===== src/rtl/wr_burst_reader_pkg.sv =====
// wr_burst_reader_pkg: shared state encoding and counter sizing for the burst reader
package wr_burst_reader_pkg;
  typedef enum logic [1:0] {IDLE, REQ, READ} state_t;
  function automatic int burst_cnt_width(input int burst);
    return $clog2(burst + 1);
  endfunction
endpackage


===== src/rtl/wr_burst_reader.sv =====
// wr_burst_reader: pops full write bursts from the data FIFO and streams them to the DDR2 controller
module wr_burst_reader
  import wr_burst_reader_pkg::*;
#(
  parameter int DATA_WIDTH  = 64,
  parameter int WRITE_BURST = 8,
  parameter int ADDR_WIDTH  = 25,
  parameter int ADDR_LIMIT  = 2 ** ADDR_WIDTH
) (
  input  logic                  rd_clk,
  input  logic                  reset,
  input  logic                  enable,
  input  logic [9:0]            rd_data_count,
  input  logic [DATA_WIDTH-1:0] fifo_dout,
  input  logic                  fifo_dout_vd,
  output logic                  rd_fifo,
  output logic                  wr_req,
  output logic [ADDR_WIDTH-1:0] wr_addr,
  input  logic                  wr_ack,
  output logic [DATA_WIDTH-1:0] wr_data,
  output logic                  wr_data_vd,
  output logic                  busy,
  output logic                  burst_done,
  output logic                  err
);
  localparam int CW = burst_cnt_width(WRITE_BURST);
  localparam logic [9:0] THRESH = 10'(WRITE_BURST);
  localparam logic [CW-1:0] LAST_POP = CW'(WRITE_BURST - 1);
  localparam logic [CW-1:0] FULL = CW'(WRITE_BURST);
  localparam logic [ADDR_WIDTH:0] STEP = (ADDR_WIDTH + 1)'(WRITE_BURST);
  localparam logic [ADDR_WIDTH:0] LIMIT = (ADDR_WIDTH + 1)'(ADDR_LIMIT);
  state_t state;
  logic [CW-1:0] pop_cnt;
  logic [CW-1:0] beat_cnt;
  logic [ADDR_WIDTH:0] addr_sum;
  logic [ADDR_WIDTH-1:0] next_addr;
  logic extra_beat;
  assign busy = state != IDLE;
  // next burst start address, wrapping to zero at the limit
  always_comb begin
    addr_sum  = {1'b0, wr_addr} + STEP;
    next_addr = addr_sum >= LIMIT ? '0 : addr_sum[ADDR_WIDTH-1:0];
  end
  assign extra_beat = fifo_dout_vd && beat_cnt == FULL;
  // burst FSM: request slot, pop the burst, forward the returned words, advance address
  always_ff @(posedge rd_clk or posedge reset) begin
    if (reset) begin
      state      <= IDLE;
      rd_fifo    <= 1'b0;
      wr_req     <= 1'b0;
      wr_addr    <= '0;
      wr_data    <= '0;
      wr_data_vd <= 1'b0;
      burst_done <= 1'b0;
      err        <= 1'b0;
      pop_cnt    <= '0;
      beat_cnt   <= '0;
    end else begin
      burst_done <= 1'b0;
      case (state)
        IDLE: begin
          wr_data_vd <= 1'b0;
          if (fifo_dout_vd) err <= 1'b1;
          if (enable && rd_data_count >= THRESH) begin
            state  <= REQ;
            wr_req <= 1'b1;
          end
        end
        REQ: begin
          wr_data_vd <= 1'b0;
          if (fifo_dout_vd) err <= 1'b1;
          if (wr_ack) begin
            wr_req   <= 1'b0;
            rd_fifo  <= 1'b1;
            pop_cnt  <= '0;
            beat_cnt <= '0;
            state    <= READ;
          end
        end
        READ: begin
          if (rd_fifo) begin
            pop_cnt <= pop_cnt + CW'(1);
            if (pop_cnt == LAST_POP) rd_fifo <= 1'b0;
          end
          if (fifo_dout_vd && !extra_beat) begin
            wr_data    <= fifo_dout;
            wr_data_vd <= 1'b1;
            beat_cnt   <= beat_cnt + CW'(1);
          end else begin
            wr_data_vd <= 1'b0;
          end
          if (extra_beat) err <= 1'b1;
          if (beat_cnt == FULL) begin
            burst_done <= 1'b1;
            wr_addr    <= next_addr;
            state      <= IDLE;
          end
        end
        default: state <= IDLE;
      endcase
    end
  end
endmodule


===== config.mk =====
export PLATFORM = ihp-sg13g2
export DESIGN_NAME = wr_burst_reader
export DESIGN_NICKNAME = d
export VERILOG_FILES = /design/src/rtl/wr_burst_reader_pkg.sv /design/src/rtl/wr_burst_reader.sv
export SDC_FILE = /design/constraint.sdc
export NUM_CORES = 1
export LEC_CHECK = 0
export BUFFER_PORTS_ARGS = -buffer_cell sg13g2_buf_2
export CAP_MARGIN = 20
export CORE_ASPECT_RATIO = 2
export CORE_MARGIN = 24
export CORE_UTILIZATION = 54
export DETAILED_ROUTE_END_ITERATION = 8
export GPL_TIMING_DRIVEN = 0
export PLACE_DENSITY_LB_ADDON = 0.08
export SYNTH_ARGS = -nofsm -noshare
export SYNTH_HDL_FRONTEND = slang
export SYNTH_SLANG_ARGS = --single-unit

===== constraint.sdc =====
create_clock -name rd_clk -period 4.6 [get_ports rd_clk]
set_input_delay 0.92 -clock rd_clk [delete_from_list [all_inputs] [get_ports rd_clk]]
set_output_delay 0.92 -clock rd_clk [all_outputs]
set_load 0.005 [all_outputs]

==> results of run 1 <==
## final timing paths
check	to	slack [ns]
min	wr_addr[24]	0.28
min in group asynchronous	wr_data[52]	1.01
max in group asynchronous	wr_data[1]	3.05
max	wr_data[21]	2.44
min reg2reg	wr_addr[24]	0.28
max reg2reg	wr_data[21]	2.84
## metrics by stage
step / util / hold WS [ns] / instance area [um^2]
detailed placement: 0.6854 / 0.2743 / 9359
global route: 0.7447 / 0.2979 / 10170
floorplan: - / 0.2680 / 7640
finish: 0.7447 / 0.2799 / 10170
global placement: 0.6706 / 0.2713 / 9155
CTS: 0.7447 / 0.2823 / 10170
## logic make-up (layout without fill, tap and decap cells)
kind of cell    after synthesis  in the layout  synth area share
flops                       101            101            0.6488
simple gates                 75             75           0.09969
mux                          66             66            0.1570
xor+xnor                     24             24           0.04568
buf+inv                      20            243           0.02879
compound gates               14             14           0.01903
other cells                   1              3         0.0009517
## registers in the layout, summed over array words and instances, names as in the netlist
signal and count:
beat_cnt 4, burst_done 1, err 1, pop_cnt 4, rd_fifo 1, state 2
wr_addr 22, wr_data 64, wr_data_vd 1, wr_req 1
## report_power, final
group	total, mW	switching, mW	internal (mW)
combinational	0.624	0.238	0.386
sequential	1.74	0.119	1.62
clock	0.780	0.253	0.527
## worst max-delay path: cells and delay by family
kind	cells	cell delay [ns]
multiplexers	1	0.21
AND/OR/NAND/NOR	1	0.18
AO/OA/AOI/OAI	1	0.19
buffers and inverters	5	0.83
## area by class of cell
type,count,area [um^2],area share
sequential,101,4948,0.4866
multi-input combinational,179,2451,0.2411
timing repair buffer,195,1718,0.1690
clock buffer,17,749.3,0.07370
buffer,15,192.3,0.01892
clock inverter,11,59.88,0.005889
inverter,5,27.22,0.002677
tie,3,21.77,0.002141
## routing by layer
| metal | GRT usage | share of wire | routed length (um) | vias up |
|---|---|---|---|---|
| Metal4 | 0 | 0.0073 | 127 | 0 |
| Metal2 | 0.2228 | 0.58 | 10020 | 1355 |
| Metal5 | 0 | 0 | 0 | - |
| Metal3 | 0.1207 | 0.42 | 7250 | 32 |
| Metal1 | - | - | - | 1586 |
## placed cells by master, fill, tap and decap left out, drive strengths merged, types with 2 or more instances in the layout
master / instances
nand2: 6
o21ai: 7
mux2: 66
dfrbpq: 101
a21o: 3
tielo: 3
xnor2: 20
nand3b: 2
nor2b: 4
and3: 2
a21oi: 3
xor2: 4
and4: 4
inv: 16
buf: 227
nand3: 14
nor2: 7
nor3: 3
nor4: 2
and2: 8
nand4: 16
nand2b: 4
==> run_results.csv, run 1 <==
group,metric,value,unit
status,status,"finished with violations",
status,violations,"max-fanout violations",
placed_design,pre_cts_ws,2.113,ns
logic_synthesis,synth_common_cells,"dfrbpq_1, mux2_1, xnor2_1",
finish,layout.nets,596,
finish,area_growth,33.33,%
critical_path,critical-path-max-stage-delay,0.23,ns
placed_design,portBuffers,167,
sta,hold_viol,0,
sta,fin_ws,2.439,ns
sta,clock_skew,0.004548,ns
pwr,vdd_drop_max,0.002108,V
logic_synthesis,yosysTopAreaCellShare,0.6488,
pwr,leakage,300.7,nW
detailed_routing,vias,2973,
clocking,clk_latency,0.30,ns
critical_path,worstPathRequired,4.78,ns
critical_path,critPathLaunch,"fifo_dout_vd",
clocking,clkSinkCount,101,
floorplan,num_tap_cells,0,
logic_synthesis,syn_avg_cell_area,25.34,um^2
critical_path,slowest_stage,"buf_1",
placed_design,hpwl,14370,um
critical_path,crit_top_cell,"buf_1",
sta,rsz0062_at_grt,"no",
grt,grt_remaining_overflow,0,
floorplan,dieArea,28530,um^2
critical_path,worstPathArrival,2.34,ns
clocking,cts-buffers-inserted,17,
clocking,postCtsHoldBufs,0,
sta,max_slew_margin,0.8610,
floorplan,die_width,132.0,um
grt,grt_pass1_vias,3209,
finish,drive_above_1_share,0.3840,
clocking,cts_max_level,4,
detailed_routing,dr.pass1.iters,4,
placed_design,routabilityCongestion,0.5981,
logic_synthesis,synth_seq_area_share,0.6488,
floorplan,rows,43,
grt,grt_max_degree,17,
detailed_routing,wl,17400,um
critical_path,path_max_fanout,8,
floorplan,io_pins,174,
logic_synthesis,ys_types,34,
detailed_routing,drtIter0Drc,151,
grt,grt.total_usage,0.08313,
logic_synthesis,yosys_warnings,1,
floorplan,start_util,0.5585,
logic_synthesis,synthTopCellsByArea,"dfrbpq_1, mux2_1, xnor2_1",
logic_synthesis,syn_area,7626,um^2
critical_path,cp_cell_sequence,"buf_2, nand3b_1, a21oi_2, buf_4, buf_1, buf_8, buf_1, mux2_1",
hold_path,hold_path_class,"flop to flop",
detailed_routing,postRouteAntennaNets,0,
logic_synthesis,synthFlopType,"dfrbpq_1",
detailed_routing,viasPerCell,5.652,
sta,fin_setup_tns,0,ns
clocking,cts_setup_buffers,0,
logic_synthesis,yosys.area.top_type,"dfrbpq_1",
finish,n_fill_cell,583,
sta,drv_fanout,1,
finish,instances_no_fill,526,
detailed_routing,drc,0,
sta,slew_violations,0,
grt,grt_pass1_wl,25230,um
clocking,path_clk_slew,0.03,ns
critical_path,start_kind,"primary input",
clocking,root_buffer,"buf_8",
detailed_routing,post_drt_wl_per_cell,33.08,um
floorplan,core,13650,um^2
sta,max_freq,462.8,MHz
logic_synthesis,ys_ff_latch,101,
placed_design,dp.cells,498,
sta,fin_crit,2.161,ns
logic_synthesis,yosysMostFrequentCell,"dfrbpq_1",
clocking,tritoncts,"done",
sta,setup_viol,0,
critical_path,critPathKind,"primary input to flop",
sta,min_period_over_period,0.4697,
grt,antenna_found_initial,0,
floorplan,die_h,216.1,um
pwr,total_power,3.146,mW
critical_path,end_kind,"flop",
finish,antenna_cells,0,
clocking,cts-resized-gates,0,
clocking,clock_path_buffers,2,
logic_synthesis,synthCells,301,
critical_path,ff2ff_path_depth,7,
critical_path,r2r_start,"state[1]",
hold_path,min_from,"wr_addr[24]",
hold_path,hold_depth,1,
run,maxCapViolations,0,
pwr,power_density,309.4,nW/um^2
sta,worst_pin_slew,0.3485,ns
Note: power is estimated with default switching activity, not from simulation.
==> inputs of run 2 (changes only) <==
--- a/config.mk
+++ b/config.mk
@@ -9,7 +9,7 @@
 export CAP_MARGIN = 20
 export CORE_ASPECT_RATIO = 2
 export CORE_MARGIN = 24
-export CORE_UTILIZATION = 54
+export CORE_UTILIZATION = 50
 export DETAILED_ROUTE_END_ITERATION = 8
 export GPL_TIMING_DRIVEN = 0
 export PLACE_DENSITY_LB_ADDON = 0.08
==> constraint.sdc (replaced) <==
create_clock -name rd_clk -period 2.1 [get_ports rd_clk]
set_input_delay 0.42 -clock rd_clk [delete_from_list [all_inputs] [get_ports rd_clk]]
set_output_delay 0.42 -clock rd_clk [all_outputs]
set_load 0.005 [all_outputs]
==> run_results.csv, run 2 (synthesis results as in run 1) <==
group,metric,value,unit
grt,grtUsagemetal3,0.1222,
floorplan,die_h,222.7,um
finish,final-seq-area,4948,um^2
pwr,switchingPower,1.338,mW
clocking,cts_max_level,4,
sta,drv_fanout,1,
floorplan,rows,45,
placed_design,hpwl,14400,um
detailed_routing,post_drt_wl_per_cell,33.22,um
grt,use_metal4,0,
finish,largest_register_ffs,64,
grt,grt_remaining_overflow,0,
sta,worst_pin_slew,0.3813,ns
floorplan,dieArea,30130,um^2
detailed_routing,wl,17440,um
floorplan,core,14780,um^2
placed_design,portBuffers,167,
finish,multi_input_area,2451,um^2
finish,design_area,10160,um^2
placed_design,routabilityCongestion,0.5864,
clocking,clk_latency,0.29,ns
critical_path,worstPathArrival,1.92,ns
floorplan,num_tap_cells,0,
detailed_routing,drc,0,
detailed_routing,postRouteAntennaNets,0,
floorplan,io_pins,174,
clocking,tritoncts,"done",
sta,max_freq,572.9,MHz
grt,metal2_usage,0.2065,
clocking,clkSinkCount,101,
critical_path,crit_top_cell,"buf_1",
placed_design,place_area,9353,um^2
run,maxCapViolations,0,
hold_path,hold_path_class,"flop to flop",
finish,top_regs,"wr_data: 64 flops, wr_addr: 22 flops",
critical_path,cp_cell_sequence,"nand3b_1, a21oi_2, buf_4, buf_1, buf_8, buf_1, mux2_1",
critical_path,worstPathRequired,2.27,ns
pwr,leakage,371.0,nW
finish,layout.nets,595,
critical_path,critical-path-max-stage-delay,0.27,ns
sta,slew_violations,0,
critical_path,end_kind,"flop",
grt,grt.total_usage,0.07989,
critical_path,critPathTopFamily,"buffers and inverters",
clocking,cts_setup_buffers,0,
sta,max_slew_margin,0.8479,
sta,clock_skew,0.004535,ns
grt,antenna_found_initial,0,
critical_path,critPathKind,"flop to flop",
pwr,combinationalPowerShare,0.199,
pwr,pwr-share-seq,0.553,
sta,fin_setup_tns,0,ns
floorplan,die_width,135.3,um
floorplan,start_util,0.5160,
sta,rsz0062_at_grt,"no",
grt,grt.busiest_layer,"Metal2",
detailed_routing,viasPerCell,5.712,
clocking,path_clk_slew,0.03,ns
pwr,p_int,5.552,mW
critical_path,slowest_stage,"buf_1",
critical_path,start_kind,"flop",
finish,n_fill_cell,666,
detailed_routing,dr.pass1.iters,4,
finish,layout_common_cells,"buf_2, dfrbpq_1, mux2_1",
sta,fin_crit,1.746,ns
clocking,clock_path_buffers,2,
critical_path,worst-path-buf-inv,4,
detailed_routing,drtIter0Drc,127,
clocking,cts-buffers-inserted,17,
clocking,postCtsHoldBufs,0,
grt,grt_pass1_wl,25380,um
clocking,root_buffer,"buf_8",
sta,hold_viol,0,
finish,area_growth,33.26,%
pwr,power_density,678.1,nW/um^2
detailed_routing,vias,2999,
status,violations,"max-fanout violations",
sta,setup_viol,0,
finish,antenna_cells,0,
finish,drive_above_1_share,0.3867,
grt,grt_pass1_vias,3275,
pwr,pwr-share-clk,0.248,
status,status,"finished with violations",
finish,final_common_cell,"buf_2",
critical_path,path_max_fanout,8,
finish,regMostFlops,"wr_data",
grt,grt_max_degree,17,
sta,min_period_over_period,0.8313,
pwr,swShare,0.1942,
clocking,cts-resized-gates,0,
pwr,vdd_drop_max,0.004323,V
==> run 2: per-layer routing <==
layer	routed length, um	up-vias
Metal3	7646	52
Metal4	212	0
Metal1	-	1579
Metal5	0	-
Metal2	9582	1368
==> run 2: power by group through the flow <==
| stage | combinational [mW] | sequential (mW) | clock, mW |
|---|---|---|---|
| after global placement | 1.35 | 3.82 | 0 |
| after global routing | 1.50 | 3.87 | 1.80 |
| after detailed placement | 1.41 | 3.82 | 0 |
| final | 1.37 | 3.81 | 1.71 |
| after floorplan | 0.651 | 3.80 | 0 |
| after CTS | 1.41 | 3.82 | 1.73 |
==> run 2: area by class of cell <==
type | count | share of cell area
Buffer | 15 | 0.01893
Clock buffer | 17 | 0.07374
Clock inverter | 11 | 0.005892
Inverter | 5 | 0.002857
Multi-Input combinational cell | 179 | 0.2412
Sequential cell | 101 | 0.4869
Tie cell | 3 | 0.002142
Timing Repair Buffer | 194 | 0.1684
==> run 2: worst paths after layout <==
kind	startpoint	endpoint	slack, ns	depth (start not counted)
max in group asynchronous	reset	wr_data[30]	1.06	5
worst max-delay path	state[0]	wr_data[26]	0.35	7
min in group asynchronous	reset	wr_data_vd	0.71	4
worst max register to register	state[0]	wr_data[26]	0.35	7
worst min-delay path	wr_addr[24]	wr_addr[24]	0.29	1
worst min register to register	wr_addr[24]	wr_addr[24]	0.29	1
==> run 2: through the flow <==
stage	util	power [mW]	hold slack (ns)	worst slack [ns]	cells
after floorplan	-	4.450	0.2680	0.5889	303
after detailed placement	0.6329	5.236	0.2827	0.08503	497
final	0.6877	6.891	0.2858	0.3544	525
after global routing	0.6877	7.170	0.2879	0.2000	525
after global placement	0.6196	5.170	0.2729	0.1827	470
after CTS	0.6877	6.957	0.2916	0.2948	525
==> inputs of run 3 (changes only) <==
==> constraint.sdc (replaced) <==
create_clock -name rd_clk -period 1.8 [get_ports rd_clk]
set_input_delay 0.36 -clock rd_clk [delete_from_list [all_inputs] [get_ports rd_clk]]
set_output_delay 0.36 -clock rd_clk [all_outputs]
set_load 0.005 [all_outputs]
==> run_results.csv, run 3 (synthesis results as in run 1) <==
group,metric,value,unit
sta,min_period_over_period,0.8956,
detailed_routing,viasPerCell,5.712,
detailed_routing,drc,0,
sta,clock_skew,0.004506,ns
critical_path,critPathLaunch,"state[0]",
finish,area_growth,33.29,%
sta,holdWs,0.2556,ns
finish,regMostFlops,"wr_data",
sta,worst_pin_slew,0.3813,ns
floorplan,die_width,135.3,um
placed_design,portBuffers,167,
critical_path,r2r_start,"state[0]",
floorplan,die_h,222.7,um
critical_path,path_max_fanout,8,
hold_path,min_from,"fifo_dout[57]",
detailed_routing,post_drt_wl_per_cell,33.22,um
detailed_routing,dr_wl_metal3,7645,um
placed_design,routabilityCongestion,0.5864,
floorplan,io_pins,174,
grt,antenna_found_initial,0,
sta,slew_violations,0,
placed_design,place_area,9353,um^2
detailed_routing,postRouteAntennaNets,0,
clocking,cts-buffers-inserted,17,
finish,n_fill_cell,666,
sta,rsz0062_at_grt,"no",
pwr,total_power,8.040,mW
floorplan,core,14780,um^2
detailed_routing,metal2_length,9584,um
clocking,clock_path_buffers,2,
detailed_routing,vias,2999,
sta,drv_fanout,1,
clocking,cts_max_level,4,
grt,grt_pass1_vias,3275,
floorplan,dieArea,30130,um^2
finish,final_common_cell,"buf_2",
clocking,clkSinkCount,101,
finish,final-seq-area,4948,um^2
finish,multi_input_area,2451,um^2
floorplan,start_util,0.5160,
sta,hold_viol,0,
critical_path,slowest_stage,"dfrbpq_1",
critical_path,worstPathRequired,1.97,ns
grt,grt_remaining_overflow,0,
finish,top_regs,"wr_data: 64 flops, wr_addr: 22 flops",
finish,antenna_cells,0,
critical_path,critical-path-max-stage-delay,0.25,ns
status,violations,"max-fanout violations",
clocking,root_buffer,"buf_8",
sta,fin_crit,1.612,ns
critical_path,critPathKind,"flop to flop",
grt,grt_pass1_wl,25380,um
sta,max_slew_margin,0.8479,
placed_design,hpwl,14400,um
floorplan,rows,45,
detailed_routing,wl,17440,um
finish,layout_common_cells,"buf_2, dfrbpq_1, mux2_1",
run,maxCapViolations,0,
sta,setup_viol,0,
grt,grt_max_degree,17,
finish,design_area,10160,um^2
critical_path,worstPathArrival,1.78,ns
clocking,clk_latency,0.29,ns
finish,drive_above_1_share,0.3886,
critical_path,critPathTopFamily,"buffers and inverters",
finish,largest_register_ffs,64,
critical_path,worst-path-buf-inv,4,
clocking,cts_setup_buffers,0,
detailed_routing,dr.pass1.iters,4,
detailed_routing,drtIter0Drc,128,
finish,layout.nets,595,
placed_design,dp.cells,497,
detailed_routing,wl_metal4,212,um
pwr,vdd_drop_max,0.005044,V
clocking,tritoncts,"done",
status,status,"finished with violations",
grt,grt.total_usage,0.07989,
floorplan,num_tap_cells,0,
critical_path,cp_cell_sequence,"nand3b_1, a21oi_2, buf_4, buf_2, buf_8, buf_1, mux2_1",
clocking,path_clk_slew,0.03,ns
critical_path,end_kind,"flop",
pwr,leakage,371.1,nW
pwr,power_density,791.0,nW/um^2
clocking,postCtsHoldBufs,0,
critical_path,start_kind,"flop",
hold_path,hold_path_class,"primary input to flop",
sta,max_freq,620.3,MHz
finish,instances_no_fill,525,
clocking,cts-resized-gates,1,
==> run 3: cell types whose count changed in the layout (fill, tap and decap cells not counted) <==
cell   previous run  this run
buf_2           173       174
buf_1            31        30
==> run 3: through the flow <==
step / util / setup slack (ns) / TNS (ns)
global route: 0.6878 / 0.05538 / 0
global placement: 0.6196 / -0.05729 / -2.324
CTS: 0.6878 / 0.1401 / 0
finish: 0.6878 / 0.1879 / 0
floorplan: - / 0.3489 / 0
detailed placement: 0.6329 / -0.1550 / -2.040
==> run 3: power by group <==
| part | switching, mW | internal (mW) |
|---|---|---|
| Sequential | 0.299 | 4.14 |
| Clock | 0.647 | 1.35 |
| Combinational | 0.616 | 0.986 |
==> run 3: routing by layer <==
layer	GRT usage	vias to the layer above	share of wire
Metal4	0	0	0.012
Metal5	0	-	0
Metal3	0.1222	52	0.44
Metal1	-	1579	-
Metal2	0.2065	1368	0.55
==> run 3: layout make-up <==
cell class                      count  area share
Buffer                             15     0.01892
Timing Repair Buffer              194      0.1685
Tie cell                            3    0.002142
Multi-Input combinational cell    179      0.2412
Clock buffer                       17     0.07372
Sequential cell                   101      0.4868
Inverter                            5    0.002856
Clock inverter                     11    0.005891
==> run 3: worst register-to-register path, delay by kind of cell, from the launching register on <==
family / cells / stage delay (ns)
buf+inv: 4 / 0.67
flops: 1 / 0.25
mux: 1 / 0.22
simple gates: 1 / 0.19
compound gates: 1 / 0.16
==> run 3: path summary, 6_finish.rpt <==
| check | endpoint | slack (ns) | cells after the start |
|---|---|---|---|
| worst max-delay path | wr_data[26] | 0.19 | 7 |
| worst min-delay path | wr_data[57] | 0.26 | 2 |
| worst max register to register | wr_data[26] | 0.19 | 7 |
| worst min register to register | wr_addr[24] | 0.29 | 1 |
| max in group asynchronous | wr_data[30] | 0.82 | 5 |
| min in group asynchronous | wr_data_vd | 0.65 | 4 |
